File: config.mk
export PLATFORM = ihp-sg13g2
export DESIGN_NAME = dm_arbiter
export DESIGN_NICKNAME = d
export VERILOG_FILES = /design/src/rtl/dm_arbiter.sv
export SDC_FILE = /design/constraint.sdc
export NUM_CORES = 1
export LEC_CHECK = 0
export BUFFER_PORTS_ARGS = -buffer_cell sg13g2_buf_2
export CORE_ASPECT_RATIO = 1.2
export CORE_MARGIN = 17
export CORE_UTILIZATION = 47
export CTS_CLUSTER_SIZE = 7
export DETAILED_ROUTE_END_ITERATION = 8
export PLACE_DENSITY = 0.82
export SETUP_SLACK_MARGIN = 0.15
export SKIP_CTS_REPAIR_TIMING = 1
export SLEW_MARGIN = 20
export SYNTH_ARGS = -nofsm -noshare
export SYNTH_HDL_FRONTEND = slang
export SYNTH_SLANG_ARGS = --single-unit
File: constraint.sdc
create_clock -name clk -period 1.5 [get_ports clk]
set_input_delay 0.225 -clock clk [delete_from_list [all_inputs] [get_ports clk]]
set_output_delay 0.225 -clock clk [all_outputs]
set_load 0.1 [all_outputs]
File: src/rtl/dm_arbiter.sv
`default_nettype none
// ============================================================================
//  Module      : dm_arbiter
//  Description : Single-port data memory arbiter. The pipeline MEM stage has
//                priority; a burst loader/debug port fills or dumps DM blocks
//                and is force-granted after MAX_WAIT consecutive denials.
//  Revision    : 1.0  initial release
// ============================================================================
module dm_arbiter #(
    parameter int MAX_WAIT = 4,
    parameter int LEN_W    = 8
) (
    input  logic             clk,
    input  logic             rst,
    // pipeline MEM stage
    input  logic [15:0]      p_addr,
    input  logic [15:0]      p_wdata,
    input  logic             p_re,
    input  logic             p_we,
    output logic [15:0]      p_rdata,
    output logic             p_stall,
    // burst loader / debug port
    input  logic             l_start,
    input  logic             l_wr,
    input  logic [15:0]      l_base,
    input  logic [LEN_W-1:0] l_len,
    input  logic [15:0]      l_wdata,
    output logic             l_wack,
    output logic [15:0]      l_rdata,
    output logic             l_rvld,
    output logic             l_busy,
    output logic             l_done,
    // data memory
    output logic [15:0]      dm_addr,
    output logic             dm_re,
    output logic             dm_we,
    output logic [15:0]      dm_wdata,
    input  logic [15:0]      dm_rdata
);

    localparam int                WAIT_W     = $clog2(MAX_WAIT + 1);
    localparam logic [WAIT_W-1:0] c_max_wait = WAIT_W'(MAX_WAIT);

    typedef enum logic [1:0] {
        S_IDLE  = 2'd0,
        S_BURST = 2'd1,
        S_DONE  = 2'd2
    } state_t;

    state_t             state_q;
    logic [15:0]        addr_q;
    logic [LEN_W-1:0]   rem_q;
    logic [WAIT_W-1:0]  wait_q;
    logic [WAIT_W-1:0]  wait_d;
    logic               dir_q;
    logic [15:0]        l_rdata_q;
    logic               l_rvld_q;

    logic               w_preq;
    logic               w_lgnt;

    // Loader grant: only while bursting, when the pipeline is quiet or the
    // loader has been starved long enough. Reset suppresses any grant.
    always_comb begin
        w_preq = p_re | p_we;
        w_lgnt = ~rst && (state_q == S_BURST) && (~w_preq || (wait_q == c_max_wait));
    end

    // Starvation counter next value: counts denied burst cycles, saturating.
    always_comb begin
        wait_d = '0;
        if ((state_q == S_BURST) && ~w_lgnt) begin
            wait_d = (wait_q == c_max_wait) ? wait_q : wait_q + WAIT_W'(1);
        end
    end

    // DM mux: loader access when granted, otherwise the pipeline access.
    // Write wins over read for the pipeline; everything quiet under reset.
    always_comb begin
        dm_addr  = w_lgnt ? addr_q  : p_addr;
        dm_wdata = w_lgnt ? l_wdata : p_wdata;
        dm_we    = w_lgnt ? dir_q   : (~rst & p_we);
        dm_re    = w_lgnt ? ~dir_q  : (~rst & p_re & ~p_we);
        p_stall  = w_lgnt & w_preq;
        l_wack   = w_lgnt & dir_q;
        l_busy   = ~rst & (state_q == S_BURST);
        l_done   = ~rst & (state_q == S_DONE);
        p_rdata  = dm_rdata;
        l_rdata  = l_rdata_q;
        l_rvld   = l_rvld_q;
    end

    // Burst sequencer: state, address/length counters and read-data capture.
    always_ff @(posedge clk) begin
        if (rst) begin
            state_q   <= S_IDLE;
            addr_q    <= '0;
            rem_q     <= '0;
            wait_q    <= '0;
            dir_q     <= 1'b0;
            l_rdata_q <= '0;
            l_rvld_q  <= 1'b0;
        end else begin
            wait_q   <= wait_d;
            l_rvld_q <= w_lgnt & ~dir_q;
            if (w_lgnt && !dir_q) begin
                l_rdata_q <= dm_rdata;
            end
            case (state_q)
                S_IDLE: begin
                    if (l_start) begin
                        if (l_len != '0) begin
                            state_q <= S_BURST;
                            addr_q  <= l_base;
                            rem_q   <= l_len;
                            dir_q   <= l_wr;
                        end else begin
                            state_q <= S_DONE;
                        end
                    end
                end
                S_BURST: begin
                    if (w_lgnt) begin
                        addr_q <= addr_q + 16'd1;
                        rem_q  <= rem_q - LEN_W'(1);
                        if (rem_q == LEN_W'(1)) begin
                            state_q <= S_DONE;
                        end
                    end
                end
                S_DONE:  state_q <= S_IDLE;
                default: state_q <= S_IDLE;
            endcase
        end
    end

endmodule
`default_nettype wire
==> results of run 1 <==
==> cell usage in the layout, fill, tap and decap left out, types with 2 or more instances in the layout <==
master	count
a21o_1	4
a21oi_1	44
a221oi_1	5
a22oi_1	10
and2_1	8
and2_2	2
and3_1	4
and3_2	2
and4_1	4
buf_1	33
buf_16	36
buf_2	138
buf_4	11
buf_8	6
dfrbpq_1	45
dfrbpq_2	2
inv_1	20
mux2_1	5
mux2_2	24
nand2_1	40
nand2b_1	24
nand3_1	11
nand4_1	6
nor2_1	21
nor2_2	3
nor2b_1	2
nor3_1	12
nor4_1	7
o21ai_1	39
tiehi	47
==> worst max-delay path, cell delays in order, from the launching register on <==
cell and delay (ps):
dfrbpq_2 200, nor2_2 80, a21o_1 150, and2_2 210
buf_8 130, mux2_2 200, buf_16 100
==> flip-flops by register name, indices dropped and copies added, names as in the netlist <==
signal,count
l_rvld,1
dir_q,1
rem_q,8
wait_q,3
l_rdata,16
addr_q,16
state_q,2
==> kinds of logic after synthesis <==
family / share of synthesized area
and+or+nand+nor: 0.235
muxes: 0.0927
DFF: 0.406
AOI/OAI and AO/OA: 0.174
other: 0.00128
buffers and inverters: 0.0867
xor gates and xnor gates: 0.00512
==> final cells by class <==
type,count,area [sq um]
timing repair buffer,215,3290
sequential,47,2310
clock buffer,9,131
clock inverter,1,5.44
fill,470,2580
inverter,19,103
multi-input combinational,284,2940
tie,47,341
==> routing by layer <==
metal,vias to the layer above,track usage
Metal1,1808,-
Metal3,136,0.177
Metal4,0,0.000445
Metal2,1611,0.262
Metal5,-,0
==> worst max-delay path by stage <==
stage                        to  slack [ps]  cells after the start
floorplan           dm_addr[10]        -580                      8
global placement    dm_wdata[6]          60                      7
detailed placement  dm_wdata[5]          30                      7
CTS                 dm_wdata[5]        -210                      6
global route         dm_addr[4]        -110                      6
finish              dm_wdata[5]         -20                      6
==> power by group <==
group          internal [uW]  switching [uW]
combinational            433             593
clock                    223             277
sequential              1790            45.7
==> cell usage after synthesis (all sizes together), types with 8 or more instances <==
| cell type | number | share of area |
|---|---|---|
| a21oi | 44 | 0.070 |
| a22oi | 10 | 0.019 |
| and2 | 10 | 0.016 |
| buf | 43 | 0.068 |
| dfrbpq | 47 | 0.41 |
| inv | 19 | 0.018 |
| mux2 | 29 | 0.093 |
| nand2 | 41 | 0.052 |
| nand2b | 24 | 0.038 |
| nand3 | 11 | 0.018 |
| nor2 | 24 | 0.031 |
| nor3 | 12 | 0.019 |
| nor4 | 8 | 0.017 |
| o21ai | 39 | 0.062 |
==> stage by stage <==
stage                     hold WS, ps  power [uW]
after global routing              157        3470
after CTS                         161        3340
final                             171        3360
after detailed placement          293        2860
after floorplan                   269        2420
after global placement            279        2830
==> reports/results.ini, run 1 <==
[run_status]
outcome=finished with violations
violations=negative setup slack

[setup_path]
r2r_cells=8
worstSetupStartpointType=flip-flop
worstPathArrival_ps=1300
worstPathMaxFanout=8
critPathKind=flip-flop to primary output
cp-end-kind=primary output
required_ps=1270
r2r-start=state_q[0]
reg2reg_to=addr_q[8]
startpoint=wait_q[1]
rrSetupSlack_ps=180

[placed_design]
hpwl_mm=14.1
numPortBuffers=164
dp.cells=606
place_ws_ps=27.9
gp_congestion=0.635
placed_area_sq_um=8800

[detailed_routing]
route.metal4.wl_um=649
postRouteAntennaNets=0
avgViaCountPerCell=5.72
drt_iter0_drc=212
wl_metal2_mm=8.34
top_layer_used=Metal4
drc_errors=0
vias=3555
drtPass1Iterations=4
drt_wl_total_mm=16.7
wire_per_inst_um=26.8
dr_wl_metal3_mm=7.67

[floorplanning]
io_pins=165
start_util=0.485
nWellTaps=0
die_h_um=154
die_w_um=134
core_sq_um=11700
dieArea_sq_um=20700
rows=31

[global_routing]
grt_usage=0.108
antenna_found_initial=0
first_global_vias=3617
grt-ovfl-total=0
grt_pass1_wl_mm=25.1
grt_max_degree=9

[final_layout]
stdcell_count=622
finish.utilization=0.780
drive_gt1_frac=0.367
design_area_sq_um=9120
n_antenna_cell=0
nNetsFinal=717
syn_to_final_growth_pct=60.8

[sta]
min_period_over_period=1.02
hold_viol_final=0
totalNegativeSetupSlack_ps=-226
timing.fmax_mhz=656
fin_ws_ps=-24.6
clock_skew_ps=7.98
final-setup-viol-count=13
tightest_slew_ps=298
max_slew_margin=0.881
rsz0062_at_grt=yes
slew_viol_final=0
finalCriticalPeriod_ps=1520
drv_fanout=0

[clock_tree]
htreeDepth=3
root_buffer=buf_4
clk_pin_slew_ps=50
cts_tree=done
cts_buffers=9
cts_sinks=47
clk-insertion-delay-late_ps=240
cts_buffer_depth=2

[worst_hold_path]
whs_endpoint=l_rdata[14]
hold_class=input port to flip-flop
hold_depth=3
holdCritStartpoint=dm_rdata[14]

[power]
pwr_density_cell_nw_per_um2=368
vdd_ir_drop_max_uv=7230
p_leak_uw=0.260

[logic_synthesis]
synth_warnings=1
ys.flop_type=dfrbpq_1
syn_area_sq_um=5670
ys_seq_area_frac=0.406
synth_cell_types=28
syn_avg_cell_area_sq_um=14.4
ys_ff_latch=47
syn_inst=394

[flow_run]
cap_violations=0

No activity file was read; power rests on OpenSTA's default activity.
==> inputs of run 2 (changes only) <==
Settings changed: BUFFER_PORTS_ARGS -buffer_cell sg13g2_buf_2 to -buffer_cell sg13g2_buf_4.
==> run 2 against run 1 <==
Effect of this change:
- the run now ends clean
- hold slack worse by 2.0 ps
- final area grew 3.0%
- setup slack better by 42 ps
- register-to-register slack improved by 30 ps
- final cell count rose by 0.64%
- routed wire length down 0.69%
- sequential power hardly changed
- via count increased by 0.84%
- critical path depth grew 1
- first-iteration DRC count up 5.2%
- fmax increased by 2.8%
- power decreased by 0.26%
- critical endpoint is now dm_addr[2]
==> reports/results.ini, run 2 (synthesis gave the netlist of run 1 again) <==
[run_status]
outcome=complete, no violations

[final_layout]
final_common_cell=buf_4
design_area_sq_um=9390
drive_gt1_frac=0.369
fillers=463
nNetsFinal=721
final_cell_mix=139 x buf_4, 47 x tiehi, 45 x dfrbpq_1, 43 x a21oi_1, 40 x nand2_1
syn_to_final_growth_pct=65.6
n_antenna_cell=0

[floorplanning]
dieArea_sq_um=20700
rows=31
die_h_um=154
core_sq_um=11700
io_pins=165
die_w_um=134
nWellTaps=0
start_util=0.485

[placed_design]
placed_area_sq_um=8380
gp_congestion=0.644
hpwl_mm=13.1
place_ws_ps=47.5
numPortBuffers=164

[global_routing]
grt_usage=0.0985
grt-ovfl-total=0
grt_max_degree=9
first_global_vias=3467
grt_pass1_wl_mm=22.9
antenna_found_initial=0

[sta]
fin_ws_ps=17.4
timing.fmax_mhz=675
drv_fanout=0
clock_skew_ps=5.82
final-setup-viol-count=0
finalCriticalPeriod_ps=1480
tightest_slew_ps=281
max_slew_margin=0.888
totalNegativeSetupSlack_ps=0
rsz0062_at_grt=yes
min_period_over_period=0.988
slew_viol_final=0
hold_viol_final=0
whs_ps=169

[clock_tree]
root_buffer=buf_4
htreeDepth=3
cts_buffer_depth=2
cts_tree=done
clk-insertion-delay-late_ps=230
clk_pin_slew_ps=50
cts_sinks=47
cts_buffers=9

[power]
p_leak_uw=0.243
vdd_ir_drop_max_uv=6020
pwr_density_cell_nw_per_um2=357

[detailed_routing]
postRouteAntennaNets=0
vias=3585
drt_iter0_drc=223
drtPass1Iterations=4
avgViaCountPerCell=5.73
drc_errors=0
wire_per_inst_um=26.4
drt_wl_total_mm=16.5

[worst_hold_path]
hold_class=input port to flip-flop

[setup_path]
required_ps=1270
worstSetupStartpointType=flip-flop
cp-end-kind=primary output
critPathKind=flip-flop to primary output
worstPathMaxFanout=8
worstPathArrival_ps=1260

[flow_run]
cap_violations=0

## run 2: changes by cell type in the layout (fill, tap and decap cells not counted), moves of 24 or more
cell    delta
buf_4    +128
buf_16    -24
buf_8     +28
buf_2    -129
## run 2: path summary, 6_finish.rpt
kind	start	end	slack, ps	cells after the start
max reg2reg	state_q[1]	l_rdata[10]	210	8
min reg2reg	addr_q[7]	addr_q[7]	310	2
min	dm_rdata[8]	l_rdata[8]	170	3
max	wait_q[1]	dm_addr[2]	20	7
## run 2: layout make-up
type	instances	area [sq um]	share of cell area
Inverter	19	103	0.0110
Multi-Input combinational cell	284	2940	0.314
Tie cell	47	341	0.0363
Clock inverter	1	5.44	0.000579
Sequential cell	47	2310	0.246
Clock buffer	9	131	0.0139
Timing Repair Buffer	219	3560	0.379
## run 2: routing by layer
layer   vias to the layer above  share of wire  global-route usage  wire (um)
Metal5                        -         0.0022                   0         36
Metal4                        2          0.043             0.00245        714
Metal3                      144           0.47               0.169       7750
Metal2                     1624           0.49               0.228       8050
Metal1                     1815              -                   -          -
## run 2: per-stage QoR
stage          power [uW]  std cells   util
5_1_grt              3470        626  0.803
3_3_place_gp         2720        603  0.716
2_1_floorplan        2420        440      -
4_1_cts              3230        613  0.728
6_report             3350        626  0.803
3_5_place_dp         2740        603  0.716
## run 2: power breakdown
group / switching (uW) / internal, uW
sequential: 46.7 / 1790
clock: 277 / 223
combinational: 578 / 437
## run 2: worst max-delay path, cell delays in order, from the launching register on
cell      delay [ps]
dfrbpq_2         200
nor2_2            70
a21o_1           150
nand2_2          100
buf_8            110
buf_16            80
o21ai_1          150
buf_8            160
==> inputs of run 3 (changes only) <==
Settings changed: ABC_AREA set to 1, PLACE_DENSITY 0.82 to 0.84.
==> run 3 against run 2 <==
Effect of this change:
- the flow now finishes with violations (negative setup slack)
- critical path type is now flip-flop to flip-flop
- power rose by 8.1%
- sequential share of layout area about the same
- synthesized cell count shrank 4.3%
- combinational power grew 14%
- hold slack worse by 18 ps
- setup slack worse by 120 ps
- flip-flop and latch count is the same
- via count rose by 2.6%
- register-to-register slack got worse by 310 ps
==> reports/results.ini, run 3 <==
[run_status]
outcome=finished with violations
violations=negative setup slack

[sta]
max_slew_margin=0.907
totalNegativeSetupSlack_ps=-1330
finalCriticalPeriod_ps=1600
drv_fanout=0
clock_skew_ps=6.51
tightest_slew_ps=233
fin_ws_ps=-103
rsz0062_at_grt=yes
timing.fmax_mhz=624
min_period_over_period=1.07
hold_viol_final=0
final-setup-viol-count=38
slew_viol_final=0

[placed_design]
hpwl_mm=12.6
gp_congestion=0.609
numPortBuffers=164
placed_area_sq_um=8070

[setup_path]
r2r-start=addr_q[1]
reg2reg_to=addr_q[15]
required_ps=1620
worstSetupStartpointType=flip-flop
critPathKind=flip-flop to flip-flop
cp-end-kind=flip-flop
worstPathMaxFanout=4
worstPathArrival_ps=1720
cpMaxStageDelayCell=dfrbpq_2
rrSetupSlack_ps=-100
critical_path.top_delay_family=simple AND/OR/NAND/NOR gates
r2r_cells=12
crit_chain=nand2_2 -> nor3_2 -> nand4_1 -> buf_2 -> nor3_2 -> nand4_1 -> nor3_2 -> nand2_1 -> nand2_1 -> nand3_1 -> nand2_1 -> a21oi_2
slowest_delay_ps=210
cp_num_buf_inv=1

[logic_synthesis]
syn_area_sq_um=5260
syn_inst=377
synth.area.top_cells=dfrbpq_1 44%, o21ai_1 11%, a21oi_1 6.4%
syn_avg_cell_area_sq_um=13.9
yosysMostFrequentCell=o21ai_1
ys.flop_type=dfrbpq_1
synth_top_area_cell=dfrbpq_1
ys_seq_area_frac=0.438
synth_top_area_share=0.438
synthTopCellsByCount=66 x o21ai_1, 49 x inv_1, 47 x dfrbpq_1
ys_ff_latch=47
synth_cell_types=30
synth_warnings=1

[clock_tree]
clk-insertion-delay-late_ps=240
htreeDepth=3
root_buffer=buf_4
cts_buffer_depth=2
cts_buffers=9
cts_sinks=47
cts_tree=done
clk_pin_slew_ps=50

[floorplanning]
die_h_um=150
nWellTaps=0
die_w_um=131
rows=30
io_pins=165
core_sq_um=10900
start_util=0.483
dieArea_sq_um=19600

[worst_hold_path]
hold_depth=3
hold_class=input port to flip-flop
whs_endpoint=l_rdata[11]
holdCritStartpoint=dm_rdata[11]

[detailed_routing]
drtPass1Iterations=5
dr_wl_metal3_mm=6.80
drt_wl_total_mm=18.0
postRouteAntennaNets=0
wl_metal2_mm=9.59
drc_errors=0
wire_per_inst_um=28.2
avgViaCountPerCell=5.77
vias=3677
route.metal4.wl_mm=1.55
drt_iter0_drc=338

[final_layout]
final_cell_mix=137 x buf_4, 66 x o21ai_1, 56 x buf_1, 49 x inv_1, 47 x tiehi
syn_to_final_growth_pct=79.0
final_common_cell=buf_4
fillers=345
multi_input_area_sq_um=2480
design_area_sq_um=9410
drive_gt1_frac=0.388
register_area_sq_um=2320
nNetsFinal=726
n_antenna_cell=0

[power]
vdd_ir_drop_max_uv=3580
pwr_density_cell_nw_per_um2=385
p_leak_uw=0.207

[global_routing]
grt_max_degree=9
antenna_found_initial=0
grt-ovfl-total=0
grt_pass1_wl_mm=22.2
first_global_vias=3315
grt_usage=0.103

[flow_run]
cap_violations=0

run 3: cell count changes after synthesis, moves of 8 or more:
cell / delta
a221oi_1: +8
nand2b_1: -20
mux2_1: -12
a22oi_1: -9
o21ai_1: +27
and2_1: -8
inv_1: +30
run 3: layer usage:
metal,track usage,vias to the layer above,share of wire
Metal1,-,1770,-
Metal5,0,-,0.00089
Metal3,0.152,201,0.38
Metal4,0.00351,4,0.086
Metal2,0.275,1702,0.53
run 3: worst max path at each step:
stage	start	end	cells past startpoint	slack, ps
after floorplan	state_q[0]	dm_addr[10]	8	-620
after global placement	addr_q[1]	addr_q[15]	11	120
after detailed placement	addr_q[1]	addr_q[15]	11	-60
after CTS	wait_q[0]	dm_wdata[12]	8	-160
after global routing	state_q[0]	addr_q[6]	13	-190
final	addr_q[1]	addr_q[15]	12	-100
run 3: power by group:
group          internal (uW)  total, uW  switching, uW
combinational            489       1160            674
clock                    268        577            309
sequential              1830       1880           53.2
run 3: final cells by class:
| type | instances | share of cell area |
|---|---|---|
| clock buffer | 15 | 0.0185 |
| clock inverter | 1 | 0.000578 |
| inverter | 52 | 0.0316 |
| multi-input combinational | 240 | 0.264 |
| sequential | 47 | 0.246 |
| tie | 47 | 0.0362 |
| timing repair buffer | 235 | 0.404 |
run 3: tightest hold or removal path, stage by stage:
cell and delay (ps):
buf_4 60, inv_1 30, a21oi_1 50
run 3: cell families (layout without fill, tap and decap cells):
| group | after synthesis | in the layout | share of synthesized area |
|---|---|---|---|
| XOR/XNOR | 2 | 2 | 0.00552 |
| other | 1 | 47 | 0.00138 |
| multiplexers | 17 | 17 | 0.0587 |
| AND/OR/NAND/NOR | 102 | 102 | 0.165 |
| flip-flops | 47 | 47 | 0.438 |
| AO/OA/AOI/OAI | 119 | 119 | 0.221 |
| buffers and inverters | 89 | 303 | 0.111 |
run 3: metrics by stage:
| step | hold WS, ps | cells | utilization | power (uW) | worst slack [ps] |
|---|---|---|---|---|---|
| CTS | 144 | 609 | 0.758 | 3390 | -162 |
| global placement | 254 | 593 | 0.741 | 2810 | 118 |
| detailed placement | 267 | 593 | 0.741 | 2840 | -62.1 |
| floorplan | 245 | 423 | - | 2530 | -624 |
| global route | 135 | 637 | 0.865 | 3750 | -193 |
| finish | 151 | 637 | 0.865 | 3620 | -103 |
